$ cat src/rtl/set_job_scheduler.sv
// set_job_scheduler
//   Accepts SET jobs from two requesters through a round-robin arbiter into a
//   small FIFO. Jobs are issued one at a time to a SET engine, and each result
//   is held for a consumer until accepted.
//
//   Optional feature macro: SET_SCHED_TIMEOUT_EN
//     When defined, a WAIT watchdog of TIMEOUT_CYC cycles (counted from the
//     set_en cycle) forces a result of 8'hFF with res_err=1.
//     When undefined, WAIT waits indefinitely and res_err is tied to 0.
//
//   Ports
//     clk, rst                 clock (rising edge), asynchronous active-low reset
//     req_valid/req_ready[1:0] per-requester job handshake
//     req_central/radius/mode  per-requester job payload (24b / 12b / 2b)
//     set_en, set_central/radius/mode  one-cycle job start to the engine
//     set_busy, set_valid, set_candidate  engine status and result strobe
//     res_valid/res_ready      result handshake to the consumer
//     res_id, res_candidate, res_err   held result
//     fifo_count               queue occupancy
module set_job_scheduler #(
  parameter int FIFO_DEPTH  = 4,
  parameter int TIMEOUT_CYC = 1024
) (
  input  logic             clk,
  input  logic             rst,
  input  logic [1:0]       req_valid,
  output logic [1:0]       req_ready,
  input  logic [1:0][23:0] req_central,
  input  logic [1:0][11:0] req_radius,
  input  logic [1:0][1:0]  req_mode,
  output logic             set_en,
  output logic [23:0]      set_central,
  output logic [11:0]      set_radius,
  output logic [1:0]       set_mode,
  input  logic             set_busy,
  input  logic             set_valid,
  input  logic [7:0]       set_candidate,
  output logic             res_valid,
  input  logic             res_ready,
  output logic             res_id,
  output logic [7:0]       res_candidate,
  output logic             res_err,
  output logic [4:0]       fifo_count
);

  localparam int AW = (FIFO_DEPTH > 1) ? $clog2(FIFO_DEPTH) : 1;

  typedef enum logic [1:0] {IDLE, ISSUE, WAIT, HOLD} state_t;

  typedef struct packed {
    logic        id;
    logic [1:0]  mode;
    logic [11:0] radius;
    logic [23:0] central;
  } job_t;

  job_t          mem [FIFO_DEPTH];
  job_t          push_job;
  job_t          head;
  logic [AW-1:0] wr_ptr;
  logic [AW-1:0] rd_ptr;
  logic [4:0]    count_d;
  logic          full;
  logic          rr_ptr;
  logic          busy_q;
  logic          cur_id;
  logic [1:0]    grant;
  logic          push;
  logic          pop;
  logic          wait_done;
  state_t        state_q;
  state_t        state_d;

  // Arbitration: ready looks only at the registered full flag, so a pop in
  // the same cycle never frees a slot for a push.
  always_comb begin
    grant[0] = !full && req_valid[0] && (!req_valid[1] || !rr_ptr);
    grant[1] = !full && req_valid[1] && (!req_valid[0] ||  rr_ptr);
    push_job.id      = grant[1];
    push_job.mode    = req_mode[grant[1]];
    push_job.radius  = req_radius[grant[1]];
    push_job.central = req_central[grant[1]];
  end

  // Gated by rst so ready reads 0 while reset is held.
  assign req_ready = grant & {2{rst}};
  assign push      = |grant;
  assign head      = mem[rd_ptr];
  assign count_d   = fifo_count + {4'd0, push} - {4'd0, pop};

  // The engine busy flag is registered before it gates issue, so a falling
  // busy (like a result acceptance) leads to set_en two cycles later.
  assign pop = (state_q == IDLE) && (fifo_count != 5'd0) && !busy_q && !res_valid;

  always_ff @(posedge clk) begin
    if (push) mem[wr_ptr] <= push_job;
  end

  always_ff @(posedge clk or negedge rst) begin
    if (!rst) begin
      wr_ptr     <= '0;
      rd_ptr     <= '0;
      fifo_count <= '0;
      full       <= 1'b0;
      rr_ptr     <= 1'b0;
      busy_q     <= 1'b0;
    end else begin
      busy_q     <= set_busy;
      fifo_count <= count_d;
      full       <= (count_d == 5'(FIFO_DEPTH));
      if (push) wr_ptr <= wr_ptr + AW'(1);
      if (pop)  rd_ptr <= rd_ptr + AW'(1);
      // Priority passes to the loser only when both were competing.
      if (push && (&req_valid)) rr_ptr <= ~grant[1];
    end
  end

`ifdef SET_SCHED_TIMEOUT_EN
  localparam int TW = $clog2(TIMEOUT_CYC + 1);
  logic [TW-1:0] timer;
  logic          timeout_hit;

  // Counts cycles since set_en: 0 in ISSUE, so hitting TIMEOUT_CYC-1 in WAIT
  // raises res_valid exactly TIMEOUT_CYC cycles after set_en.
  always_ff @(posedge clk or negedge rst) begin
    if (!rst)                                   timer <= '0;
    else if (pop)                               timer <= '0;
    else if (state_q == ISSUE || state_q == WAIT) timer <= timer + TW'(1);
  end

  assign timeout_hit = (state_q == WAIT) && !set_valid && (timer == TW'(TIMEOUT_CYC - 1));
  assign wait_done   = set_valid || timeout_hit;
`else
  assign wait_done   = set_valid;
  assign res_err     = 1'b0;
`endif

  always_ff @(posedge clk or negedge rst) begin
    if (!rst) state_q <= IDLE;
    else      state_q <= state_d;
  end

  always_comb begin
    state_d = state_q;
    set_en  = 1'b0;
    unique case (state_q)
      IDLE:  if (pop) state_d = ISSUE;
      ISSUE: begin
        set_en  = 1'b1;
        state_d = WAIT;
      end
      WAIT:  if (wait_done) state_d = HOLD;
      HOLD:  if (res_ready) state_d = IDLE;
      default: state_d = IDLE;
    endcase
  end

  always_ff @(posedge clk or negedge rst) begin
    if (!rst) begin
      set_central   <= '0;
      set_radius    <= '0;
      set_mode      <= '0;
      cur_id        <= 1'b0;
      res_valid     <= 1'b0;
      res_id        <= 1'b0;
      res_candidate <= '0;
`ifdef SET_SCHED_TIMEOUT_EN
      res_err       <= 1'b0;
`endif
    end else begin
      // Job fields are visible only during the set_en cycle.
      if (pop) begin
        set_central <= head.central;
        set_radius  <= head.radius;
        set_mode    <= head.mode;
        cur_id      <= head.id;
      end else if (state_q == ISSUE) begin
        set_central <= '0;
        set_radius  <= '0;
        set_mode    <= '0;
      end

      if (state_q == WAIT && set_valid) begin
        res_valid     <= 1'b1;
        res_id        <= cur_id;
        res_candidate <= set_candidate;
`ifdef SET_SCHED_TIMEOUT_EN
        res_err       <= 1'b0;
      end else if (timeout_hit) begin
        res_valid     <= 1'b1;
        res_id        <= cur_id;
        res_candidate <= 8'hFF;
        res_err       <= 1'b1;
`endif
      end else if (state_q == HOLD && res_ready) begin
        res_valid <= 1'b0;
      end
    end
  end

endmodule
$ cat config.mk
export PLATFORM = ihp-sg13g2
export DESIGN_NAME = set_job_scheduler
export DESIGN_NICKNAME = d
export VERILOG_FILES = /design/src/rtl/set_job_scheduler.sv
export SDC_FILE = /design/constraint.sdc
export NUM_CORES = 1
export LEC_CHECK = 0
export ABC_AREA = 1
export BUFFER_PORTS_ARGS = -buffer_cell sg13g2_buf_2
export CELL_PAD_IN_SITES_DETAIL_PLACEMENT = 1
export CELL_PAD_IN_SITES_GLOBAL_PLACEMENT = 2
export CORE_MARGIN = 20
export CORE_UTILIZATION = 44
export CTS_BUF_LIST = sg13g2_buf_8
export DETAILED_ROUTE_END_ITERATION = 16
export PLACE_DENSITY = 0.86
export SLEW_MARGIN = 20
export SYNTH_ARGS = -nofsm -noshare
export SYNTH_HDL_FRONTEND = slang
export SYNTH_SLANG_ARGS = --single-unit
$ cat constraint.sdc
create_clock -name clk -period 2.7 [get_ports clk]
set_clock_uncertainty 0.05 [all_clocks]
set_input_delay 0.27 -clock clk [delete_from_list [all_inputs] [get_ports clk]]
set_output_delay 0.27 -clock clk [all_outputs]
set_load 0.02 [all_outputs]
==> out/results.ini, run 1 <==
[cells_and_area]
multi_input_area_um2 = 6440
final_nets = 1399
layout-drive-gt1-share_pct = 15.5
seq_area_um2 = 10700
n_antenna_cell = 0
area_delta_synth_final_pct = 19.0
nFillCells = 2625
finalInstanceArea_um2 = 21900
final_core_util_pct = 53.6

[clock_tree]
path_clk_slew_ns = 0.03
clock_sinks = 219
cts_tree = done
htreeDepth = 2
clock_path_buffers = 3
worstSkewPairLatency_ns = 0.27
cts_buffers = 33
cts_setup_buffers = 0
cts-root-buf = buf_8
cts_resized = 0

[place]
post-dp-hpwl_mm = 28.7
place_congestion = 0.522
io_buffers = 146
place_area_um2 = 21100

[sta]
rsz0062_at_grt = false
fin_crit_sh_pct = 67.5
finalSetupViolCount = 0
fin_crit_ns = 1.82
slew_headroom_pct = 75.8
report.final.slew_viol_count = 0
tns_ns = 0
finalHoldViolCount = 0
fmax_ghz = 0.549
tightest_slew_ns = 0.606
drv_fanout = 0
holdWs_ns = 0.142

[yosys]
syn_area_per_cell_um2 = 19.7
synth_top_cell_area_share_pct = 58.3
synth_area_um2 = 18400
synth_warnings = 1
synth_commonest_cells = dfrbpq_1 (219), mux2_1 (190), o21ai_1 (170), inv_1 (135), a21oi_1 (83)
synth_area_leaders = dfrbpq_1 (58%), mux2_1 (19%), o21ai_1 (8.4%), a21oi_1 (4.1%), inv_1 (4.0%)
synthFlopType = dfrbpq_1
yosysMostFrequentCell = dfrbpq_1
synth_seq_cells = 219
yosysTopAreaCell = dfrbpq_1
synth_cells = 937
seq_area_frac_synth_pct = 58.3
ys_types = 23

[drt]
drt-wirelength-per-cell_um = 28.0
num_vias = 7155
ant_nets = 0
drt_iter0_drc = 229
routed_wl_mm = 36.5
viasPerCell = 5.47
dr.pass1.iters = 4
remaining_drc_errors = 0

[floorplanning]
ios = 148
core_area_um2 = 40900
initial_core_util_pct = 45.1
die_area_um2 = 59800
floorplan.rows = 53
die_h_um = 245
tap_cells = 0
die_w_um = 245

[outcome]
outcome = complete, no violations

[grt]
grt_max_degree = 9
gr-usage-all-layers_pct = 7.99
antenna_found_initial = 0
first_global_vias = 8005
grt_pass1_wl_mm = 55.4
grt_overflow = 0

[worst_setup_path]
crit_required_ns = 2.38
worstPathMaxFanout = 8
crit_type = reg2out
startpoint_type = register
cp-end-kind = primary output
critPathArrivalTime_ns = 1.50

[power_and_ir_drop]
power.internal_mw = 9.34
p_switching_mw = 3.40
seq_power_share_pct = 55.8
ir_worst_vdd_mv = 5.63
clock_power_share_pct = 13.3
power_density_nw_per_um2 = 581
sw_frac_of_total_pct = 26.7
power_leakage_nw = 1190
comb_power_share_pct = 30.9

[flow_run]
maxCapViolCount = 0

[min_path]
worstHoldPathType = in2reg

-- area by class of cell --
class / instances / share of cell area (%)
tie cells: 157 / 5.20
clock inverters: 1 / 0.0497
clock buffers: 33 / 3.55
inverters: 138 / 3.45
flip-flops and latches: 219 / 49.0
multi-input cells: 518 / 29.4
repair buffers: 241 / 9.39
-- logic make-up (layout without fill, tap and decap cells) --
| group | after synthesis | in the layout | synth area share, % |
|---|---|---|---|
| buf+inv | 198 | 413 | 6.66 |
| xor+xnor | 8 | 8 | 0.631 |
| compound gates | 254 | 254 | 12.5 |
| flops | 219 | 219 | 58.3 |
| mux | 190 | 190 | 18.7 |
| other cells | 2 | 157 | 0.0788 |
| simple gates | 66 | 66 | 3.10 |
-- routing by layer --
metal / up-vias / wire length (um) / share of wire (%) / global-route usage (%)
Metal4: 0 / 177 / 0.48 / 0
Metal1: 3921 / - / - / -
Metal3: 29 / 16600 / 45 / 13.1
Metal2: 3205 / 19800 / 54 / 19.6
Metal5: - / 0 / 0 / 0
-- per-stage QoR --
step / std cells / setup WS [ns] / power, mW
floorplan: 1092 / 1.45 / 9.87
global placement: 1272 / 0.844 / 11.0
detailed placement: 1272 / 0.826 / 11.1
CTS: 1306 / 0.775 / 12.8
global route: 1307 / 0.701 / 13.5
finish: 1307 / 0.878 / 12.7
-- power groups by stage --
stage / Combinational (mW) / Sequential, mW / Clock (mW)
global placement: 3.86 / 7.13 / 0
detailed placement: 3.97 / 7.17 / 0
CTS: 4.00 / 7.13 / 1.72
global route: 4.39 / 7.24 / 1.83
finish: 3.94 / 7.11 / 1.69
floorplan: 2.73 / 7.15 / 0
-- path summary, 6_finish.rpt --
path,to,startpoint,cells past startpoint,slack (ns)
hold reg to reg,set_central[20],set_central[20],2,0.25
setup / recovery,req_ready[1],rr_ptr,4,0.88
max in group asynchronous,set_central[7],rst,4,1.61
hold / removal,res_candidate[7],set_candidate[7],2,0.14
min in group asynchronous,rr_ptr,rst,2,0.43
setup reg to reg,mem[1][7],full,8,0.97
-- critical path: stages, from the launching register on --
cell and delay (ns):
dfrbpq_1 0.20, o21ai_1 0.49, buf_1 0.33, nor2b_1 0.09
buf_2 0.12
-- timing repair --
action                                  in CTS  in global routing
endpoints found under the hold margin        0                  1
endpoints found under the setup margin       0                  0
hold buffers                                 0                  1
-- state kept, by name, indices dropped and copies added, names as in the netlist --
| register | cells |
|---|---|
| mem | 156 |
| set_central | 24 |
| set_radius | 12 |
| res_candidate | 8 |
| fifo_count | 5 |
| rd_ptr | 2 |
| set_mode | 2 |
| state_q | 2 |
| wr_ptr | 2 |
| busy_q | 1 |
| cur_id | 1 |
| full | 1 |
| res_id | 1 |
| res_valid | 1 |
| rr_ptr | 1 |
-- placed cells by master, fill, tap and decap left out, drive strengths merged --
cell type	n
a21oi	84
buf	273
dfrbpq	219
dlygate4sd3	1
inv	139
mux2	190
nand2	26
nand2b	2
nand3	10
nand4	3
nor2	18
nor2b	1
nor3	6
o21ai	170
tiehi	156
tielo	1
xnor2	5
xor2	3
No activity file was read; power rests on OpenSTA's default activity.
==> run 2: changes to the inputs <==
- CORE_UTILIZATION: 44 -> 37
- PLACE_DENSITY: 0.86 -> 0.76
- clock period: 2.7 -> 1.58 ns (I/O delays scaled with it)
==> run 2 against run 1 <==
Compared with the run above:
- total power up 73%
- final cell count up 2.0%
- sequential share of layout area down 0.96 points
- design area up 2.0%
- sequential cell count unchanged
- worst hold slack worse by 0.11 ns
- via count up 0.28%
- non-clock buffer count up 26
- largest cell class unchanged
- clock power up 72%
==> out/results.ini, run 2 (same netlist as run 1, synthesis figures left out) <==
[floorplanning]
core_area_um2 = 48800  ; was 40900 um2
die_area_um2 = 69200  ; was 59800 um2
tap_cells = 0  ; unchanged
die_w_um = 263  ; was 245 um
die_h_um = 263  ; was 245 um
floorplan.rows = 58  ; was 53
ios = 148  ; unchanged
initial_core_util_pct = 37.7  ; was 45.1%

[worst_setup_path]
crit_path_frequent_cell = buf_1
cp_slowest_cell = mux2_1  ; was o21ai_1
slowest_delay_ns = 0.20  ; was 0.49 ns
cp-end-kind = register  ; was primary output
startpoint_type = register  ; unchanged
crit_type = reg2reg  ; was reg2out
cp_cell_sequence = inv_1 -> o21ai_1 -> buf_1 -> nor3_2 -> buf_4 -> buf_1 -> mux2_1  ; was o21ai_1 -> buf_1 -> nor2b_1 -> buf_2
critPathArrivalTime_ns = 1.51  ; was 1.50 ns
rrSetupSlack_ns = 0.17  ; was 0.97 ns
worstPathMaxFanout = 8  ; unchanged
crit_required_ns = 1.68  ; was 2.38 ns

[sta]
slew_headroom_pct = 88.5  ; was 75.8%
finalSetupViolCount = 0  ; unchanged
finalHoldViolCount = 0  ; unchanged
fin_crit_ns = 1.41
report.final.slew_viol_count = 0  ; unchanged
tns_ns = 0  ; unchanged
setup_slack_ns = 0.172  ; was 0.878 ns
fmax_ghz = 0.710
rsz0062_at_grt = false  ; unchanged
tightest_slew_ns = 0.287  ; was 0.606 ns
fin_crit_sh_pct = 89.1
drv_fanout = 0  ; unchanged

[clock_tree]
clock_sinks = 219  ; unchanged
clock_path_buffers = 3  ; unchanged
cts-root-buf = buf_8  ; unchanged
cts_tree = done  ; unchanged
path_clk_slew_ns = 0.03  ; about the same
worstSkewPairLatency_ns = 0.27  ; about the same
cts_buffers = 33  ; unchanged
htreeDepth = 2  ; unchanged

[power_and_ir_drop]
sw_frac_of_total_pct = 26.6  ; was 26.7%
p_switching_mw = 5.87  ; was 3.40 mW
power_leakage_nw = 1670  ; was 1190 nW
p_total_mw = 22.1  ; was 12.7 mW
power_density_nw_per_um2 = 988  ; was 581 nW/um2
power.internal_mw = 16.2  ; was 9.34 mW
clock_power_share_pct = 13.1  ; was 13.3%
comb_power_share_pct = 31.9  ; was 30.9%
seq_power_share_pct = 55.0  ; was 55.8%
ir_worst_vdd_mv = 9.68  ; was 5.63 mV

[drt]
ant_nets = 0  ; unchanged
drt_iter0_drc = 179  ; was 229
remaining_drc_errors = 0  ; unchanged
num_vias = 7175  ; was 7155
routed_wl_mm = 37.5  ; was 36.5 mm
viasPerCell = 5.38  ; was 5.47
dr.pass1.iters = 4  ; unchanged
drt-wirelength-per-cell_um = 28.1  ; was 28.0 um

[cells_and_area]
layout-drive-gt1-share_pct = 17.5  ; was 15.5%
final_nets = 1425  ; was 1399
reg_top3 = mem x156, set_central x24, set_radius x12  ; unchanged
finalInstanceArea_um2 = 22400  ; was 21900 um2
final_common_cell = dfrbpq_1  ; unchanged
n_antenna_cell = 0  ; unchanged
area_delta_synth_final_pct = 21.4  ; was 19.0%
final_cell_mix = dfrbpq_1 (219), mux2_1 (190), o21ai_1 (170), buf_2 (166), tiehi (156)  ; was dfrbpq_1 (219), mux2_1 (190), o21ai_1 (170), tiehi (156), buf_2 (152)
largest_reg_flops = 156  ; unchanged
largest_register = mem  ; unchanged

[min_path]
worstHoldPathType = in2reg  ; unchanged

[grt]
gr-usage-metal2_pct = 17.0  ; was 19.6%
use_metal3_pct = 11.7  ; was 13.1%
grt_pass1_wl_mm = 57.1  ; was 55.4 mm
grtUsagemetal4_pct = 0  ; unchanged
gr-usage-all-layers_pct = 7.04  ; was 7.99%
busiest_layer = Metal2  ; unchanged
grt_max_degree = 9  ; unchanged
antenna_found_initial = 0  ; unchanged
first_global_vias = 8031  ; was 8005
grt_overflow = 0  ; unchanged

[place]
post-dp-hpwl_mm = 29.6  ; was 28.7 mm
place_congestion = 0.526  ; was 0.522
io_buffers = 146  ; unchanged
place_ws_ns = 0.0829  ; was 0.826 ns
place_area_um2 = 21400  ; was 21100 um2

[outcome]
outcome = complete, no violations  ; unchanged

[flow_run]
maxCapViolCount = 0  ; unchanged

==> run 2: changes by cell type in the layout (fill, tap and decap cells not counted) <==
cell	previous run	this run
buf_1	86	76
dlygate4sd3_1	1	7
buf_2	152	166
buf_8	34	40
buf_4	1	11
==> run 2: power groups by stage <==
stage | Combinational (mW) | Sequential, mW | Clock, mW
after floorplan | 4.66 | 12.2 | 0
after global placement | 6.93 | 12.2 | 0
after detailed placement | 7.09 | 12.3 | 0
after CTS | 7.14 | 12.2 | 2.96
after global routing | 7.85 | 12.4 | 3.16
final | 7.05 | 12.1 | 2.90
==> run 2: final timing paths <==
kind,to,startpoint,cells after the start
worst max register to register,mem[0][28],full,7
worst max-delay path,mem[0][28],full,7
max in group asynchronous,set_central[2],rst,3
min in group asynchronous,set_central[23],rst,2
worst min register to register,set_central[9],set_central[9],2
worst min-delay path,res_candidate[5],set_candidate[5],2
==> run 2: what timing repair did <==
item                                    4_1_cts  5_1_grt
endpoints found under the setup margin        0       52
hold buffers                                  1        6
gates resized for setup                       0        1
hold endpoints to repair                      1        6
setup buffers                                 0        5
==> run 2: through the flow <==
stage,utilization [%],instances,hold WS (ns)
CTS,45.5,1322,0.00595
global route,45.8,1333,0.000169
global placement,43.8,1287,0.200
floorplan,-,1092,0.140
finish,45.8,1333,0.0290
detailed placement,43.8,1287,0.200
==> run 2: metal layers <==
metal / share of wire, % / vias up / wire length (um)
Metal1: - / 3973 / -
Metal2: 55 / 3188 / 20400
Metal3: 45 / 14 / 17000
Metal4: 0.14 / 0 / 54
Metal5: 0 / - / 0
==> run 2: cell type report <==
cell class / count / area (um2)
tie: 157 / 1140
sequential: 219 / 10700
timing repair buffer: 267 / 2500
multi-input combinational: 518 / 6440
inverter: 138 / 757
clock buffer: 33 / 778
clock inverter: 1 / 10.9
fill: 3247 / 26500
==> run 2: critical path: cells and delay by family (launching register included) <==
kind	cells	cell delay [ns]
muxes	1	0.20
AOI/OAI and AO/OA	1	0.16
and+or+nand+nor	1	0.14
buffers and inverters	4	0.56
DFF	1	0.18
